$ cat src/rtl/palindrome_pkg.sv
// Shared constants for the palindrome stream generator and detector.
// Latency: n/a (declarations only).
// Backpressure: n/a.
package palindrome_pkg;

  // Digit geometry
  localparam int DIGIT_W     = 4;
  localparam int MAX_DIGITS  = 16;
  localparam int SEED_DIGITS = 8;
  localparam int LEN_W       = 5;
  localparam int SEED_W      = SEED_DIGITS * DIGIT_W;
  localparam int SEQ_W       = MAX_DIGITS * DIGIT_W;

  // Sequencer states, kept as plain constants so legacy blocks can share them
  localparam logic [1:0] ST_IDLE = 2'd0;
  localparam logic [1:0] ST_SEND = 2'd1;
  localparam logic [1:0] ST_DONE = 2'd2;

  // Applied to the final digit in corrupt mode so first != last
  localparam logic [DIGIT_W-1:0] CORRUPT_MASK = 4'h1;

  // Request captured when a start is accepted
  typedef struct packed {
    logic [LEN_W-1:0]  len;
    logic [SEED_W-1:0] seed;
    logic              mode;
  } req_t;

  // A length is usable when it names at least one digit and fits the word
  function automatic logic len_is_valid(input logic [LEN_W-1:0] l);
    return (l != '0) && (l <= LEN_W'(MAX_DIGITS));
  endfunction

endpackage

$ cat src/rtl/palindrome_stream_gen_if.sv
// Digit stream between generator (master) and detector A input (slave).
// Latency: wires only.
// Backpressure: a_ready from slave; master holds a_valid/a_data until taken.
interface palindrome_stream_gen_if;
  import palindrome_pkg::*;

  logic               a_valid;
  logic               a_ready;
  logic [DIGIT_W-1:0] a_data;

  modport master (output a_valid, output a_data, input a_ready);
  modport slave  (input a_valid, input a_data, output a_ready);

endinterface

$ cat src/rtl/palin_digit_sel.sv
// Maps a digit position to its value: seed half, mirrored half, optional corruption.
// Latency: combinational.
// Backpressure: none; caller holds index steady while stalled.
module palin_digit_sel
  import palindrome_pkg::*;
(
  input  req_t               req,
  input  logic [LEN_W-1:0]   index,
  output logic [DIGIT_W-1:0] digit
);

  logic [LEN_W:0]     len_p1;
  logic [LEN_W-1:0]   half;
  logic [LEN_W-1:0]   src;
  logic [DIGIT_W-1:0] raw;
  logic               is_last;

  // Resolve which seed digit feeds this position and apply corruption
  always_comb begin
    len_p1  = {1'b0, req.len} + {{LEN_W{1'b0}}, 1'b1};
    half    = len_p1[LEN_W:1];
    // Positions past the midpoint mirror back onto the seed half
    if (index < half) begin
      src = index;
    end else begin
      src = req.len - LEN_W'(1) - index;
    end
    raw = '0;
    for (int i = 0; i < SEED_DIGITS; i++) begin
      if (src == LEN_W'(i)) begin
        raw = req.seed[SEED_W-1-i*DIGIT_W -: DIGIT_W];
      end
    end
    is_last = (index == req.len - LEN_W'(1));
    // A single-digit sequence is its own mirror, so it is never corrupted
    if (req.mode && (req.len >= LEN_W'(2)) && is_last) begin
      digit = raw ^ CORRUPT_MASK;
    end else begin
      digit = raw;
    end
  end

endmodule

$ cat src/rtl/palindrome_stream_gen.sv
// Expands a half seed into a palindrome (or near-miss) and streams it MSB-first.
// Latency: first beat 1 cycle after accepted start; done 1 cycle after last beat.
// Backpressure: holds a_valid/a_data while a_ready is low; start ignored while busy.
module palindrome_stream_gen
  import palindrome_pkg::*;
(
  input  logic                  clk,
  input  logic                  reset,
  input  logic                  start,
  input  logic [LEN_W-1:0]      len,
  input  logic [SEED_W-1:0]     seed,
  input  logic                  mode,
  palindrome_stream_gen_if.master a_if,
  output logic                  busy,
  output logic                  done,
  output logic                  err,
  output logic [SEQ_W-1:0]      seq_out
);

  logic [1:0]         state;
  req_t               req_q;
  logic [LEN_W-1:0]   index;
  logic               err_q;
  logic [SEQ_W-1:0]   seq_q;
  logic [DIGIT_W-1:0] digit;
  logic               sending;
  logic               xfer;
  logic               accept;
  logic               reject;
  logic               last_beat;

  palin_digit_sel u_digit_sel (
    .req   (req_q),
    .index (index),
    .digit (digit)
  );

  // Decode handshake and request qualification
  always_comb begin
    sending   = (state == ST_SEND);
    xfer      = sending && a_if.a_ready;
    accept    = (state == ST_IDLE) && start && len_is_valid(len);
    reject    = (state == ST_IDLE) && start && !len_is_valid(len);
    last_beat = (index == req_q.len - LEN_W'(1));
  end

  // Sequencer: IDLE -> SEND on a good start, SEND -> DONE on the last beat
  always_ff @(posedge clk or posedge reset) begin
    if (reset) begin
      state <= ST_IDLE;
    end else begin
      case (state)
        ST_IDLE: if (accept) state <= ST_SEND;
        ST_SEND: if (xfer && last_beat) state <= ST_DONE;
        ST_DONE: state <= ST_IDLE;
        default: state <= ST_IDLE;
      endcase
    end
  end

  // Capture the request once so later input changes cannot disturb the stream
  always_ff @(posedge clk or posedge reset) begin
    if (reset) begin
      req_q <= '0;
    end else if (accept) begin
      req_q <= '{len: len, seed: seed, mode: mode};
    end
  end

  // Digit position: restarts on accept, steps on every transfer
  always_ff @(posedge clk or posedge reset) begin
    if (reset) begin
      index <= '0;
    end else if (accept) begin
      index <= '0;
    end else if (xfer) begin
      index <= index + LEN_W'(1);
    end
  end

  // Assemble emitted digits MSB-aligned; held through IDLE until the next accept
  always_ff @(posedge clk or posedge reset) begin
    if (reset) begin
      seq_q <= '0;
    end else if (accept) begin
      seq_q <= '0;
    end else if (xfer) begin
      for (int i = 0; i < MAX_DIGITS; i++) begin
        if (index == LEN_W'(i)) begin
          seq_q[SEQ_W-1-i*DIGIT_W -: DIGIT_W] <= digit;
        end
      end
    end
  end

  // One-cycle error flag for a start carrying an unusable length
  always_ff @(posedge clk or posedge reset) begin
    if (reset) begin
      err_q <= 1'b0;
    end else begin
      err_q <= reject;
    end
  end

  // Outputs are straight decodes of registered state
  always_comb begin
    a_if.a_valid = sending;
    a_if.a_data  = sending ? digit : '0;
    busy         = (state != ST_IDLE);
    done         = (state == ST_DONE);
    err          = err_q;
    seq_out      = seq_q;
  end

endmodule

$ cat src/flat_wrapper.sv
// flat-port wrapper written by rule: the top's interface ports become plain ports
module palindrome_stream_gen_flat import palindrome_pkg::*;
  (clk, reset, start, len, seed, mode, busy, done, err, seq_out, a_if_a_valid, a_if_a_data, a_if_a_ready);
  palindrome_stream_gen_if a_if_i ();
  input  logic clk;
  input  logic reset;
  input  logic start;
  input  logic [LEN_W-1:0] len;
  input  logic [SEED_W-1:0] seed;
  input  logic mode;
  output logic busy;
  output logic done;
  output logic err;
  output logic [SEQ_W-1:0] seq_out;
  output wire logic [$bits(a_if_i.a_valid)-1:0] a_if_a_valid;
  output wire logic [$bits(a_if_i.a_data)-1:0] a_if_a_data;
  input wire logic [$bits(a_if_i.a_ready)-1:0] a_if_a_ready;
  assign a_if_a_valid = a_if_i.a_valid;
  assign a_if_a_data = a_if_i.a_data;
  assign a_if_i.a_ready = a_if_a_ready;
  palindrome_stream_gen u_core (.clk(clk), .reset(reset), .start(start), .len(len), .seed(seed), .mode(mode), .a_if(a_if_i), .busy(busy), .done(done), .err(err), .seq_out(seq_out));
endmodule
$ cat config.mk
export PLATFORM = ihp-sg13g2
export DESIGN_NAME = palindrome_stream_gen_flat
export DESIGN_NICKNAME = d
export VERILOG_FILES = /design/src/rtl/palindrome_pkg.sv /design/src/rtl/palindrome_stream_gen_if.sv /design/src/rtl/palin_digit_sel.sv /design/src/rtl/palindrome_stream_gen.sv /design/src/flat_wrapper.sv
export SDC_FILE = /design/constraint.sdc
export NUM_CORES = 1
export LEC_CHECK = 0
export ABC_AREA = 1
export BUFFER_PORTS_ARGS = -buffer_cell sg13g2_buf_4
export CAP_MARGIN = 30
export CELL_PAD_IN_SITES_DETAIL_PLACEMENT = 2
export CELL_PAD_IN_SITES_GLOBAL_PLACEMENT = 2
export CORE_UTILIZATION = 32
export DETAILED_ROUTE_END_ITERATION = 8
export GPL_TIMING_DRIVEN = 0
export PLACE_DENSITY = 0.85
export SYNTH_ARGS = -nofsm -noshare
export SYNTH_HDL_FRONTEND = slang
export SYNTH_HIERARCHICAL = 1
export SYNTH_SLANG_ARGS = --single-unit
$ cat constraint.sdc
create_clock -name clk -period 2.5 [get_ports clk]
set_input_delay 0.375 -clock clk [delete_from_list [all_inputs] [get_ports clk]]
set_output_delay 0.375 -clock clk [all_outputs]
set_load 0.02 [all_outputs]
$ cat ihp-sg13g2_excerpts/config.mk
# From ihp-sg13g2/config.mk (excerpt)
# A value set with ?= is a default, which the design's own settings replace.
export DONT_USE_CELLS += \
sg13g2_lgcp_1 \
sg13g2_sighold \
sg13g2_slgcp_1 \
sg13g2_dfrbp_2
export IO_PLACER_V ?= Metal2
export IO_PLACER_H ?= Metal3
export MIN_ROUTING_LAYER    ?= Metal2
export MAX_ROUTING_LAYER    ?= Metal5
$ cat ihp-sg13g2_excerpts/tech.lef
# From ihp-sg13g2/lef/sg13g2_tech.lef (excerpt)
LAYER Metal2
  TYPE ROUTING ;
  DIRECTION VERTICAL ;
  PITCH 0.48 ;
  WIDTH 0.20 ;
END Metal2
LAYER Metal3
  TYPE ROUTING ;
  DIRECTION HORIZONTAL ;
  PITCH 0.42 ;
  WIDTH 0.20 ;
END Metal3
LAYER Metal4
  TYPE ROUTING ;
  DIRECTION VERTICAL ;
  PITCH 0.48 ;
  WIDTH 0.20 ;
END Metal4
LAYER Metal5
  TYPE ROUTING ;
  DIRECTION HORIZONTAL ;
  PITCH 0.42 ;
  WIDTH 0.20 ;
END Metal5
# From ihp-sg13g2/lef/sg13g2_stdcell.lef (excerpt)
SITE CoreSite
  CLASS CORE ;
  SIZE 0.48 BY 3.78 ;
END CoreSite
$ cat ihp-sg13g2_excerpts/setRC.tcl
# From ihp-sg13g2/setRC.tcl (excerpt)
# Resistance in kohm and capacitance in pF, per um of wire. Final timing uses extracted values instead.
set_layer_rc -layer Metal2 -resistance 2.53519E-03 -capacitance 1.69121E-04
set_layer_rc -layer Metal3 -resistance 1.54329E-03 -capacitance 1.82832E-04
set_layer_rc -layer Metal4 -resistance 6.31424E-04 -capacitance 1.66454E-04
set_layer_rc -layer Metal5 -resistance 6.84051E-04 -capacitance 8.57431E-05
set_wire_rc -signal -resistance 2.07259E-03 -capacitance 1.73072E-04
set_wire_rc -clock -resistance 2.48603E-03 -capacitance 1.44812E-04
$ cat ihp-sg13g2_excerpts/cells.lib
/* An excerpt, not the whole library; the values are those that the flow read. It holds, for a
   selection of cell families, the type with the most instances after synthesis of run 1. Some cells
   of the worst setup path after layout of run 1 are included. Some of that path's arcs have their
   delay table, in full. Further tables are examples, with their first few index points only.
   Everything else is left out. */
/* ihp-sg13g2/lib/sg13g2_stdcell_typ_1p20V_25C.lib */
library (sg13g2_stdcell_typ_1p20V_25C) {
  delay_model : table_lookup;
  capacitive_load_unit (1,pf);
  leakage_power_unit : "1pW";
  time_unit : "1ns";
  voltage_unit : "1V";
  input_threshold_pct_fall : 50;
  input_threshold_pct_rise : 50;
  nom_temperature : 25;
  nom_voltage : 1.2;
  output_threshold_pct_fall : 50;
  output_threshold_pct_rise : 50;
  slew_lower_threshold_pct_fall : 20;
  slew_lower_threshold_pct_rise : 20;
  slew_upper_threshold_pct_fall : 80;
  slew_upper_threshold_pct_rise : 80;
  operating_conditions (sg13g2_stdcell_typ_1p20V_25C) {
    process : 1;
    temperature : 25;
    voltage : 1.2;
  }
  lu_table_template (TIMING_DELAY_7x7ds1) {
    variable_1 : input_net_transition;
    variable_2 : total_output_net_capacitance;
  }
  power_lut_template (passive_POWER_7x1ds1) {
    variable_1 : input_transition_time;
  }
  cell (sg13g2_buf_4) {
    area : 14.5152;
    pin (X) {
      direction : "output";
      function : "A";
      timing () {
        related_pin : "A";
        timing_sense : positive_unate;
        timing_type : combinational;
        cell_fall (TIMING_DELAY_7x7ds1) {
          index_1 ("0.0186, 0.0966, 0.174, 0.3294, 0.6408, 1.263, 2.5074");
          index_2 ("0.001, 0.0936, 0.156, 0.2592, 0.432, 0.72, 1.2");
          values ( \
            "0.0624446, 0.126646, 0.162059, 0.219971, 0.3164, 0.47678, 0.744084", \
            "0.0998451, 0.165055, 0.200625, 0.258456, 0.354944, 0.515315, 0.782426", \
            "0.124525, 0.191821, 0.227359, 0.285247, 0.381483, 0.541902, 0.809068", \
            "0.159644, 0.231784, 0.267445, 0.325087, 0.421314, 0.581694, 0.848629", \
            "0.206049, 0.287523, 0.324136, 0.381138, 0.476863, 0.636349, 0.903047", \
            "0.260422, 0.356317, 0.393672, 0.451581, 0.546171, 0.704788, 0.970741", \
            "0.316414, 0.433542, 0.476436, 0.536923, 0.632485, 0.792146, 1.05667" \
          );
        }
      }
    }
    pin (A) {
      direction : "input";
      capacitance : 0.00370215;
    }
  }
  cell (sg13g2_dfrbpq_1) {
    area : 48.9888;
    cell_leakage_power : 510.516;
    pin (Q) {
      direction : "output";
      function : "IQ";
    }
    pin (CLK) {
      direction : "input";
      capacitance : 0.00276968;
      internal_power () {
        rise_power (passive_POWER_7x1ds1) {
          index_1 ("0.0186, 0.0966, 0.174");
          values ( \
            "0.0110468, 0.0106605, 0.0106869" \
          );
        }
      }
    }
    pin (D) {
      direction : "input";
      capacitance : 0.00141962;
    }
    pin (RESET_B) {
      direction : "input";
      capacitance : 0.00508666;
    }
    ff (IQ,IQN) {
      clear : "RESET_B'";
      clocked_on : "CLK";
      next_state : "D";
    }
  }
  cell (sg13g2_inv_1) {
    area : 5.4432;
    cell_leakage_power : 63.0032;
    pin (Y) {
      direction : "output";
      function : "!(A)";
    }
    pin (A) {
      direction : "input";
      capacitance : 0.00286745;
    }
  }
  cell (sg13g2_nand2_1) {
    area : 7.2576;
    cell_leakage_power : 81.2456;
    pin (Y) {
      direction : "output";
      function : "!(A*B)";
    }
    pin (A) {
      direction : "input";
      capacitance : 0.00288593;
    }
    pin (B) {
      direction : "input";
      capacitance : 0.00297812;
    }
  }
  cell (sg13g2_nand2_2) {
    area : 10.8864;
    pin (Y) {
      direction : "output";
      function : "!(A*B)";
      timing () {
        related_pin : "B";
        timing_sense : negative_unate;
        timing_type : combinational;
        cell_fall (TIMING_DELAY_7x7ds1) {
          index_1 ("0.0186, 0.0966, 0.174, 0.3294, 0.6408, 1.263, 2.5074");
          index_2 ("0.001, 0.0468, 0.078, 0.1296, 0.216, 0.36, 0.6");
          values ( \
            "0.0335398, 0.133185, 0.199677, 0.309473, 0.493418, 0.799786, 1.31017", \
            "0.0573555, 0.170153, 0.237361, 0.347459, 0.53152, 0.838136, 1.34871", \
            "0.0707263, 0.201703, 0.271956, 0.383336, 0.567648, 0.874229, 1.38559", \
            "0.0874377, 0.253501, 0.332187, 0.450887, 0.638709, 0.946017, 1.45676", \
            "0.109149, 0.33448, 0.431088, 0.567201, 0.771483, 1.08904, 1.60204", \
            "0.141235, 0.454795, 0.580609, 0.752435, 0.993675, 1.34648, 1.8855", \
            "0.190172, 0.620193, 0.797667, 1.02807, 1.33693, 1.76615, 2.37824" \
          );
        }
      }
    }
    pin (A) {
      direction : "input";
      capacitance : 0.00559162;
    }
    pin (B) {
      direction : "input";
      capacitance : 0.00571313;
    }
  }
}
* Word-level counts from Yosys, hierarchy flattened *
Index checks and enable logic that the tools add are counted.

storage, ports and cells
  register bits = 110
  bits of input ports = 42
  output and inout bits = 72
  word-level logic and storage cells = 139

operators by class
  add/subtract/negate cells = 4
  magnitude comparators = 3
  equal/unequal tests = 27
  multiplexer cells = 34
  bitwise logic cells = 1
  reduce and logical (&&, ||, !) cells = 48

operators by type and width
  kind                                                                                 count
  64-bit 2-to-1 mux                                                                    2
  4-bit 2-to-1 mux                                                                     25
  5-bit by 3-bit equality test with 1-bit output, second input constant                8
  5-bit by 4-bit equality test with 1-bit output, second input constant                8
  2-bit nonzero test                                                                   18
  2-bit AND reduction                                                                  17
  5-bit by 2-bit equality test with 1-bit output, second input constant                4
  5-bit 2-to-1 mux                                                                     3
  5-bit by 1-bit equality test with 1-bit output, second input constant                2
  5-bit logical NOT                                                                    2
  1-bit logical AND                                                                    8
  5-bit by 1-bit adder with 6-bit output, second input constant                        1
  5-bit by 1-bit adder with 5-bit output, second input constant                        1
  5-bit equality test                                                                  1
  5-bit by 2-bit greater-or-equal comparator with 1-bit output, second input constant  1
  5-bit less-or-equal comparator, second input constant                                1
  5-bit less-than comparator                                                           1
  5-bit nonzero test                                                                   1
  5-bit by 1-bit subtractor with 5-bit output, second input constant                   1
  5-bit subtractor                                                                     1
  2-bit 2-to-1 mux                                                                     2
  2-bit one-hot mux with 2 select lines                                                1
  2-bit by 1-bit equality test with 1-bit output, second input constant                1
  2-bit equality test, second input constant                                           1
  6 further kinds                                                                      6

* Depth between registers and ports, before layout *
Gate-level depths: netlist of run 1.

  word-level depth = 17
  depth in mapped cells = 24

* By module *
The synthesis of run 1 kept the hierarchy.

modules (own cells, without submodules)
  module                 instances  cells each  area an instance (um^2)
  palindrome_stream_gen  1          560         9,150.0
  palin_digit_sel        1          156         1,402.5

* Worst setup path after synthesis of run 1 *
No wires, ideal clock.

  path kind = register to output
  from = reg u_core/req_q[33] in the netlist's numbering
  to = out a_if_a_data[0]
  arrival = 1.893 ns
  required time = 2.125 ns
  path slack = 0.232 ns
  cell stages (with the launch flop) = 22
  path buffers = 2
  cell sequence = dfrbpq_1 nand2_2 nor2b_2 nand2_1 nand2_2 nand2_2 a22oi_1 nand2_2 nand2_2 nand2_1 nand2_2 nand2_2 nor2b_2 nand3_1 nand2_1 nor2_2 nand2_2 nand2_2 nand2_1 buf_2 buf_1 nor2b_1

on the way
  longest elaborated chain between the ends = 15

RTL lines
  item                                                                                                   line                                                                 RTL
  start: declaration                                                                                     palindrome_stream_gen.sv:21                                          req_t req_q;
  start signal: assignment                                                                               palindrome_stream_gen.sv:66                                          req_q <= '{len: len, seed: seed, mode: mode};
  5-bit by 1-bit subtractor with 5-bit output or 5-bit by 1-bit adder with 6-bit output (tied branches)  palin_digit_sel.sv:26, palin_digit_sel.sv:34, palin_digit_sel.sv:20
  5-bit subtractor or 5-bit less-than comparator (tied branches)                                         palin_digit_sel.sv:26, palin_digit_sel.sv:23
  5-bit 2-to-1 mux                                                                                       palin_digit_sel.sv:23                                                if (index < half) begin
  5-bit logical NOT                                                                                      palin_digit_sel.sv:30                                                if (src == LEN_W'(i)) begin
  4-bit 2-to-1 mux (8 in series)                                                                         palin_digit_sel.sv:30
  1-bit inverter (no source line)                                                                        -
  1-bit 2-to-1 mux *                                                                                     palin_digit_sel.sv:36                                                if (req.mode && (req.len >= LEN_W'(2)) && is_last) begin
  named net u_core.digit[0]                                                                              palindrome_stream_gen.sv:25                                          logic [DIGIT_W-1:0] digit;
  4-bit 2-to-1 mux *                                                                                     palindrome_stream_gen.sv:108                                         a_if.a_data = sending ? digit : '0;
  end: declaration                                                                                       flat_wrapper.sv:16                                                   output wire logic [$bits(a_if_i.a_data)-1:0] a_if_a_data;

Mark *: on every way through the listed nets, which the timed path passes. The rest lies on a longest branch.

* Final worst setup path of run 1 *
  from = reg u_core/req_q[34] in the netlist's numbering
  to = out a_if_a_data[2]

on the way
  longest elaborated chain between the ends = 13

RTL lines
  item                                                                                                   line
  5-bit by 1-bit subtractor with 5-bit output or 5-bit by 1-bit adder with 6-bit output (tied branches)  palin_digit_sel.sv:26, palin_digit_sel.sv:20
  5-bit subtractor or 5-bit less-than comparator (tied branches)                                         palin_digit_sel.sv:26, palin_digit_sel.sv:23
  5-bit 2-to-1 mux *                                                                                     palin_digit_sel.sv:23
  5-bit logical NOT                                                                                      palin_digit_sel.sv:30
  4-bit 2-to-1 mux (7 in series)                                                                         palin_digit_sel.sv:30
  4-bit 2-to-1 mux *                                                                                     palin_digit_sel.sv:30
  named net u_core.digit[2]                                                                              palindrome_stream_gen.sv:25
  4-bit 2-to-1 mux *                                                                                     palindrome_stream_gen.sv:108

Marked as above.

* Use of the excerpt's cells after synthesis of run 1 *
cells by type
  library cell      count  area of all instances (um^2)
  nand2_1           160    1,161.2
  dfrbpq_1          110    5,388.8
  inv_1             65     353.8
  nand2_2           29     315.7
  buf_4             3      43.5
  other types (24)  349    3,289.5
  all cells         716    10,552.5

* Worst setup path after layout of run 1, arc by arc *
Loads are pin plus wire capacitance. Wire resistance can move a delay away from a plain table lookup.

launch
  path kind = register to output
  clock arrival at the launching flip-flop = 0.3057 ns

arc by arc
  library cell  timing arc  edge in and out  input wire delay (ns)  input slew (ns)  load (pF)  cell delay (ns)  arrival at the output (ns)
  dfrbpq_2      CLK->Q      rise->rise       0.0000                 0.0312           0.0161     0.1970           0.5027
  buf_8         A->X        rise->rise       0.0004                 0.0456           0.0265     0.0789           0.5820
  nand2_2       A->Y        rise->fall       0.0003                 0.0272           0.0090     0.0481           0.6304
  nor2b_2       A->Y        fall->rise       0.0001                 0.0392           0.0163     0.0829           0.7134
  nand3_1       A->Y        rise->fall       0.0002                 0.0844           0.0047     0.0895           0.8031
  buf_4         A->X        fall->fall       0.0000                 0.0823           0.0188     0.1054           0.9085
  nand2_2       A->Y        fall->rise       0.0003                 0.0304           0.0129     0.0413           0.9501
  nor2b_2       A->Y        rise->fall       0.0001                 0.0414           0.0078     0.0351           0.9854
  nor2b_2       A->Y        fall->rise       0.0001                 0.0303           0.0066     0.0508           1.0363
  nand2_2       A->Y        rise->fall       0.0000                 0.0459           0.0143     0.0662           1.1026
  a21oi_2       A1->Y       fall->rise       0.0001                 0.0564           0.0352     0.1583           1.2610
  nand2_1       B->Y        rise->fall       0.0013                 0.1708           0.0072     0.1067           1.3690
  o21ai_1       B1->Y       fall->rise       0.0001                 0.0674           0.0054     0.0587           1.4278
  buf_2         A->X        rise->rise       0.0001                 0.1015           0.0152     0.1171           1.5450
  nor2_2        A->Y        rise->fall       0.0002                 0.0439           0.0128     0.0488           1.5940
  buf_2         A->X        fall->fall       0.0001                 0.0580           0.0152     0.0985           1.6927
  nand2_2       A->Y        fall->rise       0.0002                 0.0362           0.0159     0.0478           1.7407
  buf_2         A->X        rise->rise       0.0002                 0.0452           0.0112     0.0844           1.8253
  nor2b_2       A->Y        rise->fall       0.0002                 0.0344           0.0101     0.0361           1.8616
  nor4_2        C->Y        fall->rise       0.0002                 0.0329           0.0072     0.1330           1.9947
  nand2_2       B->Y        rise->fall       0.0001                 0.1206           0.0191     0.1080           2.1028
  buf_8         A->X        fall->fall       0.0004                 0.0877           0.0240     0.1041           2.2073
  buf_16        A->X        fall->fall       0.0003                 0.0264           0.0544     0.0762           2.2838
  nor2b_1       B_N->Y      fall->fall       0.0006                 0.0257           0.0061     0.0742           2.3586
  buf_4         A->X        fall->fall       0.0001                 0.0481           0.0239     0.0924           2.4511

at the end point
  arrival = 2.4514 ns
  required time = 2.1250 ns
  path slack = -0.3264 ns

==> impl_metrics.py, run 1 <==
metrics = {
    "status": {
        "status": "complete, but fails checks",
        "violations": "fanout limit, setup timing",
    },
    "floorplanning": {
        "tap-cell-count": 0,
        "die_width_um": 217,
        "die_h_um": 217,
        "core-area_mm2": 0.0321,
        "num_rows": 47,
        "initial_utilization": 0.328,
        "dieArea_mm2": 0.0469,
        "io_pins": 114,
    },
    "synth": {
        "synth_area_mm2": 0.0106,
        "yosys.cell_types.count": 29,
        "syn_inst": 716,
        "ys_ff_latch": 110,
        "syn_nets": 758,
        "avgSynthCellArea_um2": 14.7,
        "synthFlopType": "dfrbpq_1",
        "yosys_warnings": 5,
        "yosysSeqAreaShare": 0.511,
    },
    "global_routing": {
        "grt_usage": 0.0864,
        "antenna_found_initial": 0,
        "grt_max_degree": 17,
        "grt_pass1_wl_um": 46000,
        "grt_pass1_vias": 6078,
        "overflow": 0,
    },
    "placement": {
        "port_buffers": 113,
        "gp_congestion": 0.525,
        "dpl_cell_area_mm2": 0.0125,
        "pre_cts_ws_ns": -0.692,
        "hpwl_um": 23100,
    },
    "detailed_routing": {
        "ant_nets": 0,
        "post_drt_wl_per_cell_um": 33.1,
        "via_per_inst": 5.93,
        "drc": 0,
        "dr_total_vias": 5534,
        "initialDrtViolationCount": 279,
        "wirelength_um": 30900,
        "dr.pass1.iters": 4,
    },
    "cts": {
        "htreeDepth": 4,
        "clk_latency_ns": 0.31,
        "cts_root_buf": "buf_8",
        "cts.clk_slew.worst_paths_ns": 0.03,
        "clk_path_buf_depth": 2,
        "cts.sinks": 110,
        "cts_tree": "done",
        "cts_hold_buf": 0,
        "cts_made_buffers": 17,
    },
    "timing": {
        "fmax_mhz": 354,
        "rsz0062_at_grt": "yes",
        "timing.final.crit_share": 1.13,
        "hold_viol_final": 0,
        "finalSetupViolations": 4,
        "period_minus_slack_ns": 2.83,
        "clock_skew_ns": 0.00587,
        "worst_pin_slew_ns": 0.294,
        "maxSlewHeadroom": 0.883,
        "drv_fanout": 1,
        "worst_slack_ns": -0.326,
        "finalMaxSlewViolations": 0,
    },
    "setup_path": {
        "crit_arrival_ns": 2.45,
        "path_class": "flip-flop to primary output",
        "required_ns": 2.12,
        "end_kind": "primary output",
        "start_kind": "flip-flop",
        "cp_max_fo": 8,
    },
    "layout": {
        "drive_above_1_share": 0.302,
        "syn2layout_area_growth_pct": 33.7,
        "nFillCells": 2139,
        "final_cell_area_mm2": 0.0141,
        "post-route-util": 0.439,
        "nNetsFinal": 976,
        "n_antenna_cell": 0,
    },
    "job": {
        "cap_viol_max_count": 0,
    },
    "min_path": {
        "min_path_type": "input port to flip-flop",
    },
}
## cells in the final DEF, fill, tap and decap left out, drive strengths merged
| cell | instances |
|---|---|
| buf | 252 |
| nand3 | 157 |
| dfrbpq | 110 |
| xnor2 | 12 |
| a21oi | 3 |
| nand2b | 4 |
| nand2 | 189 |
| nor4 | 8 |
| nor2 | 20 |
| and2 | 1 |
| a21o | 1 |
| xor2 | 3 |
| nor3 | 5 |
| nor2b | 37 |
| and3 | 1 |
| o21ai | 45 |
| a22oi | 1 |
| inv | 84 |
| nand4 | 1 |
## flip-flops by register name, summed over array words and instances (netlist names)
register and flops:
u_core/seq_out 64, u_core/index 5, u_core/req_q 38, u_core/state 2, u_core/err 1
## worst max-delay path: stages (launching register included)
cell and delay (ns):
dfrbpq_2 0.20, buf_8 0.08, nand2_2 0.05, nor2b_2 0.08, nand3_1 0.09, buf_4 0.11
nand2_2 0.04, nor2b_2 0.04, nor2b_2 0.05, nand2_2 0.07, a21oi_2 0.16, nand2_1 0.11
o21ai_1 0.06, buf_2 0.12, nor2_2 0.05, buf_2 0.10, nand2_2 0.05, buf_2 0.08
nor2b_2 0.04, nor4_2 0.13, nand2_2 0.11, buf_8 0.10, buf_16 0.08, nor2b_1 0.07
buf_4 0.09
## cells in the mapped netlist (6+ instances only)
cell | number | share of area
inv_2 | 12 | 0.0083
nor2_1 | 15 | 0.010
nand2_1 | 160 | 0.11
buf_2 | 23 | 0.020
nand2_2 | 29 | 0.030
nor2b_2 | 6 | 0.0072
o21ai_1 | 45 | 0.039
nor2b_1 | 31 | 0.027
dfrbpq_1 | 110 | 0.51
buf_1 | 9 | 0.0062
xnor2_1 | 12 | 0.017
nor4_1 | 8 | 0.0083
nand3_1 | 157 | 0.13
inv_1 | 65 | 0.034
## timing repair
action / 4_1_cts / 5_1_grt
setup endpoints to repair: 40 / 39
resized for setup: 70 / 27
cloned: 0 / 0
pin swaps: 25 / 24
setup buffers: 22 / 25
## logic make-up after synthesis
kind of cell | share of synthesized area
AND/OR/NAND/NOR | 0.345
buffers and inverters | 0.0793
flip-flops | 0.511
AO/OA/AOI/OAI | 0.0440
XOR/XNOR | 0.0206
## per-layer routing
| metal | share of wire | wire length, µm | vias to the layer above | GRT usage |
|---|---|---|---|---|
| Metal1 | - | - | 2837 | - |
| Metal2 | 0.56 | 17200 | 2638 | 0.221 |
| Metal3 | 0.43 | 13200 | 59 | 0.134 |
| Metal5 | 0 | 0 | - | 0 |
| Metal4 | 0.014 | 434 | 0 | 0 |
## worst paths after layout
| check | from | to | cells after the start | slack, ns |
|---|---|---|---|---|
| max | u_core/req_q[34] | a_if_a_data[2] | 24 | -0.33 |
| min | seed[20] | u_core/req_q[21] | 3 | 0.24 |
| max reg2reg | u_core/req_q[34] | u_core/seq_out[56] | 27 | 0.15 |
| min reg2reg | u_core/req_q[30] | u_core/req_q[30] | 2 | 0.29 |
| max in group asynchronous | reset | u_core/seq_out[7] | 6 | 1.05 |
| min in group asynchronous | reset | u_core/req_q[7] | 4 | 0.68 |
## through the flow
stage | instances | TNS (ns) | hold WS (ns)
finish | 934 | -1.17 | 0.244
global route | 934 | -2.77 | 0.225
CTS | 918 | -1.32 | 0.227
detailed placement | 878 | -9.29 | 0.283
global placement | 829 | -99.12 | 0.277
floorplan | 716 | 0 | 0.266
## final cells by class
| type | instances | area [µm²] | share of cell area |
|---|---|---|---|
| Inverter | 82 | 497 | 0.0352 |
| Clock buffer | 17 | 749 | 0.0531 |
| Timing Repair Buffer | 203 | 2550 | 0.181 |
| Buffer | 32 | 392 | 0.0278 |
| Multi-Input combinational cell | 488 | 4510 | 0.320 |
| Clock inverter | 2 | 10.9 | 0.000772 |
| Sequential cell | 110 | 5390 | 0.382 |
Power of run 1 is not shown: default switching activity piles up to over one toggle a cycle in this logic, so the estimate is an artifact.
==> inputs of run 2 (changes only) <==
CORE_ASPECT_RATIO = 2   (was default)
CTS_CLUSTER_SIZE = 6   (was default)
==> run 2 against run 1 <==
  * The flow still finishes with violations (fanout limit, setup timing)
  * Routed wire length up 6.3%
  * Clock skew fell by 0.0023 ns
  * First-iteration DRC count up 22%
  * Via count increased by 4.5%
  * Hold slack worse by 0.0013 ns
  * Largest cell class unchanged
==> impl_metrics.py, run 2 (synthesized netlist as in run 1, its figures left out) <==
metrics = {
    "status": {
        "status": "complete, but fails checks",
        "violations": "fanout limit, setup timing",
    },
    "timing": {
        "timing.final.crit_share": 1.15,
        "worst_pin_slew_ns": 0.290,
        "period_minus_slack_ns": 2.88,
        "clock_skew_ns": 0.00355,
        "rsz0062_at_grt": "yes",
        "worst_slack_ns": -0.376,
        "hold_viol_final": 0,
        "finalSetupViolations": 4,
        "finalMaxSlewViolations": 0,
        "fmax_mhz": 348,
        "drv_fanout": 1,
        "maxSlewHeadroom": 0.884,
    },
    "floorplanning": {
        "dieArea_mm2": 0.0477,
        "initial_utilization": 0.326,
        "die_width_um": 163,
        "num_rows": 67,
        "tap-cell-count": 0,
        "die_h_um": 292,
        "io_pins": 114,
        "core-area_mm2": 0.0323,
    },
    "detailed_routing": {
        "dr.pass1.iters": 4,
        "wl_metal3_um": 11400,
        "wl_metal2_um": 19600,
        "via_per_inst": 6.24,
        "drc": 0,
        "ant_nets": 0,
        "wl_metal4_um": 1830,
        "dr_total_vias": 5782,
        "wirelength_um": 32800,
        "post_drt_wl_per_cell_um": 35.4,
        "initialDrtViolationCount": 341,
    },
    "global_routing": {
        "grt_pass1_vias": 6059,
        "grt_pass1_wl_um": 48500,
        "grt_max_degree": 17,
        "overflow": 0,
        "grt_usage": 0.0942,
        "gr-usage-metal2": 0.272,
        "use_metal3": 0.114,
        "metal4_usage": 0.00757,
        "antenna_found_initial": 0,
        "grt.busiest_layer": "Metal2",
    },
    "layout": {
        "syn2layout_area_growth_pct": 33.8,
        "layout_commonest_cell": "nand3_1",
        "final_cell_mix": "nand3_1, nand2_1, buf_4, dfrbpq_1, buf_1",
        "post-route-util": 0.437,
        "nNetsFinal": 969,
        "largest_register_ffs": 64,
        "nFillCells": 2152,
        "drive_above_1_share": 0.300,
        "n_antenna_cell": 0,
    },
    "pwr": {
        "peakVddDrop_mv": 15.8,
        "total_power_mw": 11.2,
        "power_density_mw_per_mm2": 795,
        "p_leak_nw": 1220,
    },
    "cts": {
        "cts.sinks": 110,
        "htreeDepth": 4,
        "cts.clk_slew.worst_paths_ns": 0.03,
        "cts_tree": "done",
        "cts_made_buffers": 17,
        "clk_latency_ns": 0.30,
        "clk_path_buf_depth": 2,
        "cts_hold_buf": 0,
        "cts_root_buf": "buf_8",
    },
    "setup_path": {
        "required_ns": 2.12,
        "r2r_slack_ns": 0.08,
        "crit_arrival_ns": 2.50,
        "end_kind": "primary output",
        "slowest_stage": "dfrbpq_2",
        "cp_max_fo": 8,
        "slowest_delay_ns": 0.19,
        "path_cells": "buf_8, nand2_2, nor2b_2, nand3_1, nand2_2, nor2b_2, nor2b_2, nand2_2, a21oi_2, nand3_1, nor2b_2, buf_8, nand2_2, buf_2, nor2b_2, nor4_2, nand2_2, buf_8, buf_16, buf_16, nor2b_1, buf_4",
        "path_class": "flip-flop to primary output",
        "start_kind": "flip-flop",
    },
    "job": {
        "cap_viol_max_count": 0,
    },
    "placement": {
        "gp_congestion": 0.518,
        "hpwl_um": 24900,
        "port_buffers": 113,
    },
    "min_path": {
        "min_path_type": "input port to flip-flop",
    },
}
-- run 2: report_power, final --
| part | switching [mW] | internal, mW | total [mW] |
|---|---|---|---|
| Clock | 0.537 | 0.962 | 1.50 |
| Combinational | 3.13 | 3.03 | 6.15 |
| Sequential | 0.289 | 3.29 | 3.58 |
| Total | 3.95 | 7.28 | 11.2 |
-- run 2: what timing repair did --
action / in CTS / in global routing
setup buffers: 23 / 11
endpoints found under the setup margin: 33 / 15
pin swaps: 35 / 18
gates resized for setup: 80 / 11
-- run 2: through the flow --
stage          cells  hold WS [ns]  setup slack, ns  setup TNS (ns)  instance area, µm²
2_1_floorplan    716         0.266           0.0286               0               10600
3_3_place_gp     829         0.276           -0.945          -97.91               12200
3_5_place_dp     878         0.280           -0.562           -7.70               12500
4_1_cts          919         0.218           -0.284           -1.10               14000
5_1_grt          927         0.215           -0.547           -2.32               14100
6_report         927         0.243           -0.376           -1.49               14100
-- run 2: final timing paths --
check | end | cells past startpoint | startpoint
hold / removal | u_core/req_q[12] | 3 | seed[11]
min in group asynchronous | u_core/seq_out[54] | 4 | reset
max in group asynchronous | u_core/seq_out[59] | 6 | reset
setup / recovery | a_if_a_data[1] | 22 | u_core/req_q[34]
setup reg to reg | u_core/seq_out[7] | 26 | u_core/req_q[34]
hold reg to reg | u_core/req_q[11] | 2 | u_core/req_q[11]
-- run 2: worst max-delay path, delay by kind of cell (launching register included) --
family                 cells  cell delay [ns]
AND/OR/NAND/NOR           14             1.21
AO/OA/AOI/OAI              1             0.19
buffers and inverters      7             0.59
flip-flops                 1             0.19
-- run 2: layer usage --
metal / part of all wire / vias up
Metal1: - / 2821
Metal2: 0.60 / 2808
Metal3: 0.35 / 149
Metal4: 0.056 / 4
Metal5: 0.00027 / -
-- run 2: cell type report --
cell class,instances,area (µm²),area share
multi-input cells,488,4510,0.320
inverters,82,497,0.0352
repair buffers,193,2450,0.174
clock buffers,17,749,0.0531
plain buffers,35,506,0.0358
flip-flops and latches,110,5390,0.382
clock inverters,2,10.9,0.000771
No activity file was read; power rests on OpenSTA's default activity.
==> inputs of run 3 (changes only) <==
SETUP_SLACK_MARGIN = 0.1   (was default)
==> run 3 against run 2 <==
  * The run still ends with fanout limit, setup timing unresolved
  * Maximum frequency grew 0.34%
  * Sequential share of layout area shrank 0.45 points
  * First-iteration DRC count grew 11%
  * Critical path type unchanged
  * Largest cell class unchanged
  * Core utilization grew 0.52 points
==> impl_metrics.py, run 3 (synthesized netlist as in run 1, its figures left out) <==
metrics = {
    "placement": {
        "gp_congestion": 0.511,
        "hpwl_um": 24500,
        "port_buffers": 113,
    },
    "timing": {
        "clock_skew_ns": 0.00779,
        "timing.final.crit_share": 1.15,
        "rsz0062_at_grt": "yes",
        "maxSlewHeadroom": 0.881,
        "worst_pin_slew_ns": 0.298,
        "drv_fanout": 1,
        "finalSetupViolations": 4,
        "fmax_mhz": 349,
        "hold_viol_final": 0,
        "finalMaxSlewViolations": 0,
        "period_minus_slack_ns": 2.87,
        "worst_slack_ns": -0.366,
    },
    "setup_path": {
        "required_ns": 2.12,
        "path_buf_inv": 7,
        "slowest_delay_ns": 0.19,
        "cp_common_cell": "nand2_2",
        "cp_max_fo": 7,
        "path_cells": "buf_8, nand2_2, nor2b_2, nand3_1, nand2_2, nor2b_2, nor2b_2, nand2_2, nand2_2, nand2_2, o21ai_1, buf_1, nor2_2, nand2_2, buf_1, nor2b_2, nor4_2, nand2_2, buf_8, buf_16, buf_16, nor2b_2, buf_8",
        "end_kind": "primary output",
        "path_class": "flip-flop to primary output",
        "crit_arrival_ns": 2.49,
        "r2r_slack_ns": 0.04,
        "critPathTopFamily": "simple AND/OR/NAND/NOR gates",
        "start_kind": "flip-flop",
        "slowest_stage": "dfrbpq_2",
    },
    "layout": {
        "n_antenna_cell": 0,
        "post-route-util": 0.442,
        "nNetsFinal": 980,
        "largest_register_ffs": 64,
        "layout_commonest_cell": "nand3_1",
        "final_cell_mix": "nand3_1, nand2_1, buf_4, dfrbpq_1, buf_1",
        "syn2layout_area_growth_pct": 35.4,
        "drive_above_1_share": 0.300,
    },
    "global_routing": {
        "overflow": 0,
        "grt_pass1_vias": 6162,
        "grt_max_degree": 17,
        "antenna_found_initial": 0,
        "grt_usage": 0.0946,
        "grt_pass1_wl_um": 48600,
    },
    "cts": {
        "clk_latency_ns": 0.31,
        "cts_root_buf": "buf_8",
        "clk_path_buf_depth": 2,
        "cts_tree": "done",
        "cts.clk_slew.worst_paths_ns": 0.03,
        "htreeDepth": 4,
        "cts_made_buffers": 17,
        "cts.sinks": 110,
    },
    "floorplanning": {
        "io_pins": 114,
        "die_width_um": 163,
        "die_h_um": 292,
        "num_rows": 67,
        "dieArea_mm2": 0.0477,
        "initial_utilization": 0.326,
        "tap-cell-count": 0,
        "core-area_mm2": 0.0323,
    },
    "status": {
        "violations": "fanout limit, setup timing",
        "status": "complete, but fails checks",
    },
    "detailed_routing": {
        "wirelength_um": 33600,
        "drc": 0,
        "via_per_inst": 6.25,
        "initialDrtViolationCount": 377,
        "dr.pass1.iters": 4,
        "post_drt_wl_per_cell_um": 35.8,
        "dr_total_vias": 5865,
        "ant_nets": 0,
    },
    "min_path": {
        "min_path_type": "input port to flip-flop",
    },
    "job": {
        "cap_viol_max_count": 0,
    },
}
==> run 3: worst paths after layout <==
path                                  startpoint                 end  cells past startpoint
min in group asynchronous                  reset    u_core/req_q[24]                      4
max in group asynchronous                  reset   u_core/seq_out[6]                      6
worst max register to register  u_core/req_q[34]  u_core/seq_out[17]                     24
worst max-delay path            u_core/req_q[34]      a_if_a_data[3]                     23
worst min register to register   u_core/req_q[4]     u_core/req_q[4]                      2
worst min-delay path                    seed[16]    u_core/req_q[17]                      3
==> run 3: routing by layer <==
layer	GRT usage	routed length [µm]	part of all wire	vias up
Metal5	0	18	0.00054	-
Metal2	0.268	20000	0.59	2819
Metal4	0.0106	2000	0.059	2
Metal3	0.116	11600	0.35	187
Metal1	-	-	-	2857
==> run 3: area by class of cell <==
class | count | area, µm²
Timing Repair Buffer | 203 | 2580
Inverter | 82 | 499
Sequential cell | 110 | 5390
Multi-Input combinational cell | 488 | 4500
Clock buffer | 17 | 749
Buffer | 36 | 552
Fill cell | 2106 | 18000
Clock inverter | 2 | 10.9
==> run 3: timing repair <==
action,4_1_cts,5_1_grt
pin swaps,24,10
setup endpoints to repair,52,58
gates resized for setup,84,17
setup buffers,30,12
hold buffers,0,0
==> run 3: through the flow <==
step	area (µm²)	std cells	setup slack, ns	setup TNS, ns	hold WS [ns]
after floorplan	10600	716	0.232	0	0.266
after detailed placement	12500	877	-0.588	-8.20	0.279
final	14300	938	-0.366	-1.36	0.242
after CTS	14100	926	-0.320	-1.21	0.224
after global routing	14300	938	-0.572	-3.86	0.213
after global placement	12200	829	-0.405	-2.06	0.276
==> run 3: worst reg2reg max path, stage by stage, from the launching register on <==
cell and delay [ns]:
dfrbpq_2 0.19, buf_8 0.08, nand2_2 0.06, nor2b_2 0.08, nand3_1 0.16, nand2_2 0.07
nor2b_2 0.04, nor2b_2 0.05, nand2_2 0.07, nand2_2 0.05, nand2_2 0.11, o21ai_1 0.19
buf_1 0.12, nor2_2 0.07, nand2_2 0.07, buf_1 0.10, nor2b_2 0.04, nor4_2 0.13
nand2_2 0.09, buf_8 0.10, buf_16 0.07, buf_16 0.07, buf_1 0.17, nand3_1 0.10
nand2_1 0.06
Power of run 3 is left out for the same reason.
